[src/rtl/pss_generator.sv]
// pss_generator: on request, emits the NR primary synchronisation sequence
// d_PSS(n), n=0..126, for the selected N_ID_2 as BPSK samples {im=0, re=+/-AMPLITUDE}
// on an AXI-stream master.
// Optional feature macro PSS_GENERATOR_SSB_PAD_EN: frames the 127 PSS samples
// with 56 leading and 57 trailing zero samples (240-sample SSB symbol).
module pss_generator #(
  parameter int unsigned OUT_DW    = 32,
  parameter int unsigned AMPLITUDE = 8191,
  parameter int unsigned PSS_LEN   = 127
) (
  input  logic              clk_i,
  input  logic              reset_i,
  input  logic              start_i,
  input  logic [1:0]        n_id_2_i,
  output logic              busy_o,
  output logic              err_o,
  output logic [OUT_DW-1:0] m_axis_out_tdata,
  output logic              m_axis_out_tvalid,
  input  logic              m_axis_out_tready,
  output logic              m_axis_out_tlast
);

  localparam int unsigned HALF_W = OUT_DW / 2;
  localparam int unsigned CNT_W  = 8;
  localparam int unsigned M_W    = 7;
`ifdef PSS_GENERATOR_SSB_PAD_EN
  localparam int unsigned PRE_PAD = 56;
  localparam int unsigned TOTAL   = 240;
`else
  localparam int unsigned TOTAL   = PSS_LEN;
`endif
  localparam int unsigned LAST_N = TOTAL - 1;

  localparam logic [HALF_W-1:0] AMP_P = HALF_W'(AMPLITUDE);
  localparam logic [HALF_W-1:0] AMP_N = HALF_W'(0) - AMP_P;
  // Seed {x6..x0}; bit k of the register holds x(i+k), so bit 0 is the current x(m)
  localparam logic [6:0]        SEED  = 7'b1110110;

  typedef enum logic [1:0] {
    S_IDLE = 2'd0,
    S_SEEK = 2'd1,
    S_RUN  = 2'd2
  } state_e;

  state_e                state_q, state_d;
  logic [6:0]            lfsr_q, lfsr_d, lfsr_step;
  logic [CNT_W-1:0]      n_q, n_d;
  logic [M_W-1:0]        seek_q, seek_d;
  logic [M_W-1:0]        m0;
  logic                  busy_d, err_d, tvalid_d, tlast_d;
  logic [OUT_DW-1:0]     tdata_d;
  logic                  hs;
  logic                  cur_pss, nxt_pss;

  // x(i+7) = x(i+4) XOR x(i): shift toward bit 0, new term enters at bit 6
  assign lfsr_step = {lfsr_q[4] ^ lfsr_q[0], lfsr_q[6:1]};
  assign hs        = m_axis_out_tvalid & m_axis_out_tready;

  // Initial cyclic offset 43*N_ID_2 for the requested cell ID part
  always_comb begin
    m0 = M_W'(0);
    case (n_id_2_i)
      2'd1:    m0 = M_W'(43);
      2'd2:    m0 = M_W'(86);
      default: m0 = M_W'(0);
    endcase
  end

  // Next-state logic and next values of the registered outputs
  always_comb begin
    state_d = state_q;
    lfsr_d  = lfsr_q;
    n_d     = n_q;
    seek_d  = seek_q;
    err_d   = 1'b0;

`ifdef PSS_GENERATOR_SSB_PAD_EN
    cur_pss = (n_q >= CNT_W'(PRE_PAD)) && (n_q < CNT_W'(PRE_PAD + PSS_LEN));
`else
    cur_pss = 1'b1;
`endif

    unique case (state_q)
      S_IDLE: begin
        if (start_i) begin
          if (n_id_2_i == 2'd3) begin
            err_d = 1'b1;
          end else begin
            lfsr_d = SEED;
            n_d    = CNT_W'(0);
            seek_d = m0;
            state_d = (m0 != M_W'(0)) ? S_SEEK : S_RUN;
          end
        end
      end
      S_SEEK: begin
        lfsr_d = lfsr_step;
        seek_d = seek_q - M_W'(1);
        if (seek_q == M_W'(1)) begin
          state_d = S_RUN;
        end
      end
      S_RUN: begin
        if (hs) begin
          if (cur_pss) begin
            lfsr_d = lfsr_step;
          end
          if (n_q == CNT_W'(LAST_N)) begin
            n_d     = CNT_W'(0);
            state_d = S_IDLE;
          end else begin
            n_d = n_q + CNT_W'(1);
          end
        end
      end
      default: state_d = S_IDLE;
    endcase

`ifdef PSS_GENERATOR_SSB_PAD_EN
    nxt_pss = (n_d >= CNT_W'(PRE_PAD)) && (n_d < CNT_W'(PRE_PAD + PSS_LEN));
`else
    nxt_pss = 1'b1;
`endif

    busy_d   = (state_d != S_IDLE);
    tvalid_d = (state_d == S_RUN);
    tlast_d  = tvalid_d && (n_d == CNT_W'(LAST_N));
    tdata_d  = OUT_DW'(0);
    if (tvalid_d && nxt_pss) begin
      tdata_d = {HALF_W'(0), (lfsr_d[0] ? AMP_N : AMP_P)};
    end
  end

  // State, sequence generator and registered outputs
  always_ff @(posedge clk_i or posedge reset_i) begin
    if (reset_i) begin
      state_q           <= S_IDLE;
      lfsr_q            <= SEED;
      n_q               <= CNT_W'(0);
      seek_q            <= M_W'(0);
      busy_o            <= 1'b0;
      err_o             <= 1'b0;
      m_axis_out_tvalid <= 1'b0;
      m_axis_out_tlast  <= 1'b0;
      m_axis_out_tdata  <= OUT_DW'(0);
    end else begin
      state_q           <= state_d;
      lfsr_q            <= lfsr_d;
      n_q               <= n_d;
      seek_q            <= seek_d;
      busy_o            <= busy_d;
      err_o             <= err_d;
      m_axis_out_tvalid <= tvalid_d;
      m_axis_out_tlast  <= tlast_d;
      m_axis_out_tdata  <= tdata_d;
    end
  end

endmodule

[config.mk]
export PLATFORM = ihp-sg13g2
export DESIGN_NAME = pss_generator
export DESIGN_NICKNAME = d
export VERILOG_FILES = /design/src/rtl/pss_generator.sv
export SDC_FILE = /design/constraint.sdc
export NUM_CORES = 1
export LEC_CHECK = 0
export ABC_AREA = 1
export BUFFER_PORTS_ARGS = -buffer_cell sg13g2_buf_2
export CAP_MARGIN = 20
export CORE_MARGIN = 20
export CORE_UTILIZATION = 55
export CTS_CLUSTER_SIZE = 6
export DETAILED_ROUTE_END_ITERATION = 8
export PLACE_DENSITY_LB_ADDON = 0.15
export SLEW_MARGIN = 20
export SYNTH_ARGS = -nofsm -noshare
export SYNTH_HDL_FRONTEND = slang
export SYNTH_SLANG_ARGS = --single-unit
export TNS_END_PERCENT = 1
[constraint.sdc]
create_clock -name clk_i -period 1.2 [get_ports clk_i]
set_input_delay 0.06 -clock clk_i [delete_from_list [all_inputs] [get_ports clk_i]]
set_output_delay 0.06 -clock clk_i [all_outputs]
set_load 0.02 [all_outputs]
======== After elaboration in Yosys (flattened, before gate mapping) ========
Index checks and enable logic that the tools add are counted.
storage, ports and cells
  output and inout bits ................... 36
  word-level logic and storage cells ...... 59
  input bits .............................. 6
  register bits after elaboration ......... 60
operators by class
  reduce and logical (&&, ||, !) cells .... 8
  $add $sub $neg .......................... 2
  bitwise gates (word level) .............. 2
  muxes and demuxes ....................... 25
  equal/unequal tests ..................... 12
operators by type and width
  cell                   count
  $mux W7                5
  $mux W16               2
  $mux W8                4
  $pmux W7 S2            2
  $pmux W7 S3            1
  $eq A8 B7 Y1 const B   2
  $pmux W8 S2            1
  $mux W2                6
  $add A8 B1 Y8 const B  1
  $eq A2 B2 Y1 const B   4
  $eq A7 B1 Y1 const B   1
  $reduce_bool A7 Y1     1
  $sub A7 B1 Y7 const B  1
  $ne A2 B2 Y1 const B   3
  $pmux W2 S3            1
  $eq A2 B1 Y1 const B   2
  $reduce_and A4 Y1      1
  $reduce_bool A2 Y1     2
  $mux W1                3
  $reduce_and A3 Y1      1
  $reduce_bool A3 Y1     1
  $logic_not A2 Y1       1
  $and A1 B1 Y1          1
  $logic_and A1 B1 Y1    1
  $xor A1 B1 Y1          1

======== Depth between registers and ports, before layout ========
Gate-level depths: netlist (run 1).
  depth in word-level cells ............... 9
  gate-level depth with buffers ........... 11
  mapped depth without buffers ............ 11

======== Worst setup path before layout (run 1) ========
Ideal clock, no wire load.
  kind .................................... reg2reg
  start ................................... register state_q[1]
  end ..................................... register m_axis_out_tlast
  data arrival time ....................... 976 ps
  data required time ...................... 1082 ps
  path buffers ............................ 0
  stages on the path, launching flop included .. 8
  path slack .............................. 106 ps
  library setup time ...................... 118 ps
  period minus slack after synthesis ...... 1094 ps
  path through ............................ dfrbpq_1 -> nand2_2 -> nor3_2 -> nand3_1 -> nor3_2 -> nand2b_2 -> nand2_2 -> nor2_2
between the ends
  elaborated cells between the ends (all ways) .. 13
  classes of those cells .................. 4 x eq/ne; 7 x mux; 2 x reduce/logical
RTL lines
  item                                              line  text
  from (decl)                                       45    state_e state_q, state_d;
  from (signal assigned)                            147   state_q <= state_d;
  $eq A2 B2 Y1 or $logic_not A2 Y1 (tied branches)  83    unique case (state_q)
  $pmux W8 S2 (*)                                   83
  net n_d[4]                                        47    logic [CNT_W-1:0] n_q, n_d;
  $eq A8 B7 Y1 (*)                                  127   tlast_d = tvalid_d && (n_d == CNT_W'(LAST_N));
  $logic_and A1 B1 Y1 (*)                           127
  net tlast_d                                       50    logic busy_d, err_d, tvalid_d, tlast_d;
  to (signal assigned)                              154   m_axis_out_tlast <= tlast_d;
  to (decl)                                         20    output logic m_axis_out_tlast
The timed path passes the listed nets; every way through them passes the cells marked *.
A chain may end at the register's enable or synchronous reset.

======== Worst setup path after layout (run 1) ========
Same ends and word-level chain as after synthesis.

==> results of run 1 <==
-- placed cells by master, fill, tap and decap left out --
| cell type | Yosys | final |
|---|---|---|
| nand2b_2 | 2 | 2 |
| nor3_2 | 4 | 5 |
| buf_4 | 0 | 9 |
| buf_2 | 2 | 26 |
| xor2_1 | 1 | 1 |
| nor2b_1 | 3 | 3 |
| inv_1 | 32 | 35 |
| nand3_1 | 15 | 15 |
| dfrbpq_1 | 29 | 27 |
| dfrbpq_2 | 0 | 2 |
| nand2_2 | 10 | 16 |
| a21oi_1 | 6 | 6 |
| buf_1 | 31 | 21 |
| a22oi_1 | 8 | 8 |
| inv_2 | 2 | 2 |
| nor2_2 | 3 | 5 |
| a21o_1 | 2 | 2 |
| nor3_1 | 6 | 5 |
| tielo | 1 | 16 |
| o21ai_1 | 16 | 16 |
| nor2_1 | 23 | 21 |
| nand3b_1 | 1 | 1 |
| nand2_1 | 39 | 33 |
| nand2b_1 | 2 | 2 |
-- state kept, by name, summed over array words and instances (netlist names) --
| register | cells |
|---|---|
| busy_o | 1 |
| lfsr_q | 7 |
| m_axis_out_tlast | 1 |
| seek_q | 7 |
| err_o | 1 |
| m_axis_out_tdata | 2 |
| n_q | 8 |
| state_q | 2 |
-- power by group through the flow --
stage | Clock (mW) | Combinational, mW | Sequential, mW
2_1_floorplan | 0 | 0.911 | 1.92
3_3_place_gp | 0 | 1.25 | 1.91
3_5_place_dp | 0 | 1.26 | 1.91
4_1_cts | 0.526 | 1.27 | 1.90
5_1_grt | 0.571 | 1.47 | 1.93
6_report | 0.512 | 1.31 | 1.90
-- cell families (layout without fill, tap and decap cells) --
family / count (synthesis) / after routing / share of synthesized area (%)
buffers and inverters: 67 / 93 / 13.8
other: 1 / 16 / 0.233
AND/OR/NAND/NOR: 108 / 108 / 29.9
AO/OA/AOI/OAI: 32 / 32 / 9.99
flip-flops: 29 / 29 / 45.5
XOR/XNOR: 1 / 1 / 0.465
-- worst max path at each step --
stage / from / endpoint / slack (ps) / depth (start not counted)
floorplan: state_q[1] / m_axis_out_tlast / 110 / 7
global route: state_q[1] / m_axis_out_tlast / -10 / 8
CTS: state_q[1] / m_axis_out_tlast / 20 / 7
detailed placement: state_q[1] / m_axis_out_tlast / 40 / 8
global placement: state_q[1] / m_axis_out_tlast / 40 / 8
finish: state_q[1] / m_axis_out_tlast / 80 / 9
-- repair_timing --
item                                    4_1_cts  5_1_grt
endpoints found under the setup margin        0        5
gates resized for setup                       0       12
hold buffers                                  0        0
setup buffers                                 0        7
-- per-layer routing --
metal | up-vias | routed length (um) | part of all wire (%)
Metal1 | 813 | - | -
Metal2 | 613 | 2950 | 55
Metal3 | 14 | 2360 | 44
Metal4 | 0 | 61 | 1.1
Metal5 | - | 0 | 0
-- final cells by class --
type	count	area [sq um]	area share (%)
Clock inverter	3	16.3	0.458
Tie cell	16	116	3.26
Multi-Input combinational cell	141	1300	36.4
Sequential cell	29	1420	40.0
Timing Repair Buffer	47	388	10.9
Inverter	34	189	5.30
Clock buffer	9	131	3.67
-- worst max-delay path: cells and delay by family (launching register included) --
kind / cells / cell delay, ps
DFF: 1 / 230
and+or+nand+nor: 9 / 780
-- stage by stage --
step / total power, mW / setup slack (ps)
2_1_floorplan: 2.83 / 106
3_3_place_gp: 3.16 / 42.8
3_5_place_dp: 3.17 / 43.2
4_1_cts: 3.69 / 21.9
5_1_grt: 3.98 / -12.6
6_report: 3.72 / 75.4
==> flow_summary.ini, run 1 <==
[run_status]
status = finished, final reports clean

[global_route]
gr-total-overflow = 0
antenna_found_initial = 0
grtUsagemetal2_pct = 15.1
grt_pass1_vias = 1427
track_usage_pct = 5.86
grt_pass1_wl_um = 8490
use_metal3_pct = 9.11
grt_max_degree = 9
gr-usage-metal4_pct = 0
grt-busiest-layer = Metal2

[power]
p_sw_share_pct = 32.7
seqPwrFrac_pct = 51.1
p_clk_share_pct = 13.8
p_leak_nw = 128
switchingPower_mw = 1.22
p_int_mw = 2.50
power.share.combinational_pct = 35.1
power_density_nw_per_um2 = 1040
peakVddDrop_uv = 10700

[min_path]
worstHoldStart = n_id_2_i[1]
min_to = err_o
hold_class = input port to flip-flop
hold_depth = 3

[logic_synthesis]
netlist_top_cells_count = nand2_1 (39), inv_1 (32), buf_1 (31), dfrbpq_1 (29), nor2_1 (23)
synth.avg_cell_area_sq_um = 13.1
yosysSeqAreaShare_pct = 45.5
yosysTopAreaCell = dfrbpq_1
syn_inst = 238
yosysTopAreaCellShare_pct = 45.5
syn_area_sq_um = 3120
ys.warnings.count = 1
synth_cell_types = 22
synthTopCellsByArea = dfrbpq_1 (46%), nand2_1 (9.1%), buf_1 (7.2%), inv_1 (5.6%), nor2_1 (5.3%)
yosys_most_used_dff = dfrbpq_1
synth.ff_latch_count = 29
synth.most_common_cell = nand2_1

[setup_path]
crit_slowest_cell = dfrbpq_2
critPathMaxFanout = 6
r2r-start = state_q[1]
cp_slowest_stage_delay_ps = 230
r2r_slack_ps = 80
cp_cell_sequence = nand2_2, nor3_2, nand3_1, nand3_1, nand2_2, nand2_2, nand2b_2, nand2_2, nor2_2
cp.arrival_ps = 1230
crit_top_cell = nand2_2
rr_worst_depth = 9
r2r_end = m_axis_out_tlast
setup.worst_path.end_class = flip-flop
required_ps = 1300
path_class = flip-flop to flip-flop
critPathLaunchType = flip-flop

[layout]
design_area_sq_um = 3560
n_fill_cell = 288
drive_gt1_share_pct = 24.0
fin_util_pct = 66.2
syn2layout_area_growth_pct = 14.1
final_nets = 284
fin_cells = 279
n_antenna_cell = 0

[floorplanning]
fp.dieH_um = 115
coreArea_sq_um = 5380
tapCellCount = 0
rows = 19
die_w_um = 115
start_util_pct = 58.0
io_pins = 42
dieArea_sq_um = 13300

[sta]
relSlewSlack_pct = 91.3
setup_violations = 0
min_period_over_period_pct = 93.7
setup_tns_ps = 0
holdWs_ps = 54.5
period_needed_ps = 1120
tightest_slew_ps = 217
finalHoldViolCount = 0
fin_skew_ps = 4.38
fmax_mhz = 889
final_max_slew_viol_count = 0
drv_fanout = 0
grt_setup_unrepaired = true

[run]
maxCapViolations = 0

[cts]
htree_levels = 3
clock-sinks = 29
cts_buffer_depth = 2
insertion_delay_ps = 220
clk_pin_slew_worst_paths_ps = 40
cts_tree = built
numCtsBuffers = 9
cts_root_buffer = buf_4

[route]
ant_nets = 0
firstDrtPassIters = 4
wire_per_inst_um = 19.3
via_per_inst = 5.16
drtIter0Drc = 78
routed_wl_um = 5370
drcViolationCount = 0
vias = 1440

[place]
placed_cells = 260
gp_congestion = 0.575
hpwl_um = 4290
postPlaceCellArea_sq_um = 3320
numPortBuffers = 25
Power figures use the tool's default switching activity.
==> run 2, diff against run 1 <==
CELL_PAD_IN_SITES_DETAIL_PLACEMENT = 1   (was not set)
CELL_PAD_IN_SITES_GLOBAL_PLACEMENT = 2   (was not set)
CORE_UTILIZATION = 34   (was 55)
CTS_BUF_LIST = sg13g2_buf_4   (was not set)
==> run 2 against run 1 <==
Utilization fell by 25 points. Critical path depth fell by 2. Flip-flop and latch count did not move. Hold slack improved by 19 ps. Largest cell class unchanged.
==> flow_summary.ini, run 2 (synthesis gave the netlist of run 1 again) <==
[sta]
finalHoldViolCount = 0
fmax_mhz = 895
relSlewSlack_pct = 91.4
period_needed_ps = 1120
min_period_over_period_pct = 93.1
setup_violations = 0
worst_slack_ps = 82.2
drv_fanout = 0
holdWs_ps = 73.4
fin_skew_ps = 6.02
tightest_slew_ps = 215
grt_setup_unrepaired = true
final_max_slew_viol_count = 0

[run_status]
status = finished, final reports clean

[power]
finalPower_mw = 3.76
power_density_nw_per_um2 = 1060
peakVddDrop_uv = 10500
p_leak_nw = 310

[floorplanning]
fp.dieH_um = 136
die_w_um = 136
io_pins = 42
coreArea_sq_um = 8670
tapCellCount = 0
start_util_pct = 36.0
rows = 24
dieArea_sq_um = 18400

[place]
numPortBuffers = 25
hpwl_um = 5140
gp_congestion = 0.481
post-place-ws_ps = 34.5

[global_route]
use_metal3_pct = 8.01
grt_pass1_wl_um = 10000
grt_max_degree = 9
gr-usage-metal4_pct = 0
grt_pass1_vias = 1601
gr-total-overflow = 0
grt-busiest-layer = Metal2
antenna_found_initial = 0
grtUsagemetal2_pct = 12.9
track_usage_pct = 5.08

[setup_path]
required_ps = 1310
cp_slowest_stage_delay_ps = 230
setup.worst_path.end_class = flip-flop
crit_top_cell = nand2_2
critPathLaunchType = flip-flop
worst-path-buf-inv = 0
cp-startpoint = state_q[1]
cp_cell_sequence = nand2_2, nor3_2, nand3_1, nor3_1, nand2b_2, nand2_2, nor2_2
r2r-start = state_q[1]
critPathMaxFanout = 7
path_class = flip-flop to flip-flop
crit_slowest_cell = dfrbpq_2
cp.arrival_ps = 1230
crit_family = simple AND/OR/NAND/NOR gates

[layout]
largest-register = n_q
largest_reg_flops = 8
final_nets = 281
final_common_cell = nand2_1
reg_top3 = n_q x8, lfsr_q x7, seek_q x7
drive_gt1_share_pct = 23.9
n_antenna_cell = 0
final_cell_mix = nand2_1 (39), inv_1 (35), buf_2 (31), dfrbpq_1 (28), nor2_1 (21)
n_fill_cell = 643
syn2layout_area_growth_pct = 13.2

[cts]
clk_pin_slew_worst_paths_ps = 40
cts_tree = built
insertion_delay_ps = 230
htree_levels = 3
cts_root_buffer = buf_4
clock-sinks = 29
cts_buffer_depth = 2
numCtsBuffers = 9
cts_hold_buf = 0

[route]
drtIter0Drc = 49
vias = 1465
routed_wl_um = 6410
firstDrtPassIters = 4
via_per_inst = 5.31
ant_nets = 0
wire_per_inst_um = 23.2
drcViolationCount = 0

[min_path]
hold_class = input port to flip-flop
worstHoldStart = n_id_2_i[1]

[run]
maxCapViolations = 0
==> run 2: cell count changes in the layout (fill, tap and decap cells not counted), sizes merged <==
cell	previous run	this run
buf	56	53
==> run 2: timing repair <==
| item | in CTS | in global routing |
|---|---|---|
| resized for setup | 0 | 7 |
| setup endpoints to repair | 0 | 10 |
| setup buffers | 0 | 0 |
| hold endpoints to repair | 0 | 0 |
==> run 2: power breakdown <==
part	switching [mW]	internal, mW
Clock	0.246	0.281
Sequential	0.144	1.76
Combinational	0.868	0.464
==> run 2: worst paths after layout <==
kind / endpoint / slack [ps] / depth (start not counted)
worst min register to register: lfsr_q[5] / 290 / 2
worst min-delay path: err_o / 70 / 3
worst max register to register: m_axis_out_tlast / 80 / 7
max in group asynchronous: seek_q[0] / 760 / 3
worst max-delay path: m_axis_out_tlast / 80 / 7
min in group asynchronous: busy_o / 220 / 2
==> run 2: metal layers <==
layer	part of all wire [%]	routed length, um
Metal4	0.41	26
Metal5	0	0
Metal2	55	3510
Metal3	45	2870
==> run 2: area by class of cell <==
class                   count  area [sq um]  share of cell area, %
clock buffers               9           131                   3.70
clock inverters             3          16.3                  0.462
inverters                  34           189                   5.34
multi-input cells         141          1280                   36.1
flip-flops and latches     29          1420                   40.3
tie cells                  16           116                   3.29
repair buffers             44           383                   10.8
==> run 2: stage by stage <==
stage / std cells / util (%) / cell area (sq um) / setup TNS (ps)
finish: 276 / 40.8 / 3530 / 0
global route: 276 / 40.8 / 3530 / -20.3
CTS: 276 / 40.5 / 3510 / 0
detailed placement: 264 / 38.8 / 3360 / 0
global placement: 264 / 38.8 / 3360 / 0
floorplan: 253 / - / 3230 / 0
==> run 2: tightest hold or removal path: stages <==
cell and delay (ps):
buf_2 70, nand2_1 80, nor2b_1 50
==> run 3, diff against run 2 <==
CELL_PAD_IN_SITES_DETAIL_PLACEMENT = not set   (was 1)
CELL_PAD_IN_SITES_GLOBAL_PLACEMENT = not set   (was 2)
CORE_UTILIZATION = 56   (was 34)
==> run 3 against run 2 <==
Setup slack improved by 8.9 ps. Highest routed layer unchanged. Hold slack lost 25 ps. Critical endpoint unchanged. Sequential share of layout area grew 0.49 points. Largest cell class unchanged. Wire length fell by 19%. Cell area is 1.1% lower.
==> flow_summary.ini, run 3 (synthesis gave the netlist of run 1 again) <==
[setup_path]
critPathLaunchType = flip-flop
setup.worst_path.end_class = flip-flop
rr_worst_depth = 7
crit_top_cell = nand2_2
required_ps = 1300
cp.arrival_ps = 1210
cp_slowest_stage_delay_ps = 230
crit_slowest_cell = dfrbpq_2
r2r_slack_ps = 90
cp_cell_sequence = nand2_2, nor3_2, nand3_1, nor3_1, nand2b_2, nand2_2, nor2_2
path_class = flip-flop to flip-flop
critPathMaxFanout = 7

[route]
firstDrtPassIters = 4
vias = 1459
drcViolationCount = 0
via_per_inst = 5.32
drtIter0Drc = 42
ant_nets = 0
wire_per_inst_um = 19.0
routed_wl_um = 5200

[layout]
final_cell_mix = nand2_1 (39), inv_1 (35), dfrbpq_1 (27), buf_2 (27), nor2_1 (22)
final_nets = 279
largest_reg_flops = 8
drive_gt1_share_pct = 21.9
n_antenna_cell = 0
final_common_cell = nand2_1
fin_cells = 274
fin_util_pct = 65.4
syn2layout_area_growth_pct = 12.0
largest-register = n_q
design_area_sq_um = 3490
reg_top3 = n_q x8, lfsr_q x7, seek_q x7

[sta]
min_period_over_period_pct = 92.4
grt_setup_unrepaired = false
holdWs_ps = 48.1
finalHoldViolCount = 0
fmax_mhz = 902
tightest_slew_ps = 220
period_needed_ps = 1110
relSlewSlack_pct = 91.2
drv_fanout = 0
final_max_slew_viol_count = 0
setup_violations = 0
setup_tns_ps = 0
fin_skew_ps = 5.33

[min_path]
hold_class = input port to flip-flop
hold_depth = 3

[power]
power.share.combinational_pct = 34.5
p_leak_nw = 131
p_sw_share_pct = 32.4
p_int_mw = 2.49
seqPwrFrac_pct = 51.5
peakVddDrop_uv = 15200
power_density_nw_per_um2 = 1050
switchingPower_mw = 1.19
p_clk_share_pct = 14.0

[floorplanning]
start_util_pct = 58.4
tapCellCount = 0
io_pins = 42
fp.dieH_um = 115
die_w_um = 115
rows = 19
coreArea_sq_um = 5340
dieArea_sq_um = 13100

[global_route]
grt_max_degree = 9
gr-total-overflow = 0
antenna_found_initial = 0
grt_pass1_vias = 1486
grt_pass1_wl_um = 8520
track_usage_pct = 6.11

[cts]
insertion_delay_ps = 220
cts_hold_buf = 0
cts_root_buffer = buf_4
cts_buffer_depth = 2
htree_levels = 3
clock-sinks = 29
clk_pin_slew_worst_paths_ps = 40
numCtsBuffers = 9
cts_tree = built

[place]
hpwl_um = 4130
gp_congestion = 0.475
numPortBuffers = 25
placed_cells = 260
postPlaceCellArea_sq_um = 3320

[run]
maxCapViolations = 0

[run_status]
status = finished, final reports clean
run 3: stage by stage:
step / setup slack, ps / power, mW
after floorplan: 106 / 2.83
final: 91.1 / 3.68
after detailed placement: 63.0 / 3.18
after global routing: 2.90 / 3.95
after global placement: 97.1 / 3.18
after CTS: 50.5 / 3.70
run 3: worst paths after layout:
path / end / startpoint
worst max register to register: m_axis_out_tlast / state_q[1]
max in group asynchronous: lfsr_q[0] / reset_i
worst min-delay path: err_o / n_id_2_i[1]
worst min register to register: lfsr_q[5] / lfsr_q[5]
min in group asynchronous: n_q[5] / reset_i
worst max-delay path: m_axis_out_tlast / state_q[1]
run 3: what timing repair did:
| item | 4_1_cts | 5_1_grt |
|---|---|---|
| resized for setup | 0 | 4 |
| endpoints found under the setup margin | 0 | 5 |
| setup buffers | 0 | 2 |
run 3: critical path: cells and delay by family (launching register included):
kind | cells | cell delay [ps]
AND/OR/NAND/NOR | 7 | 770
flip-flops | 1 | 230
run 3: per-layer routing:
metal | track usage [%] | vias up | wire [um]
Metal5 | 0 | - | 0
Metal3 | 10.6 | 21 | 2520
Metal1 | - | 805 | -
Metal2 | 14.3 | 633 | 2560
Metal4 | 0 | 0 | 123
run 3: layout make-up:
type | count | area (sq um)
multi-input cells | 141 | 1260
inverters | 34 | 189
flip-flops and latches | 29 | 1420
clock inverters | 3 | 16.3
clock buffers | 9 | 131
fillers | 281 | 1850
tie cells | 16 | 116
repair buffers | 42 | 354
run 3: power by group through the flow:
stage / Sequential [mW] / Combinational [mW] / Clock (mW)
after floorplan: 1.92 / 0.911 / 0
after global placement: 1.90 / 1.28 / 0
after detailed placement: 1.91 / 1.26 / 0
after CTS: 1.89 / 1.28 / 0.527
after global routing: 1.93 / 1.45 / 0.570
final: 1.89 / 1.27 / 0.513
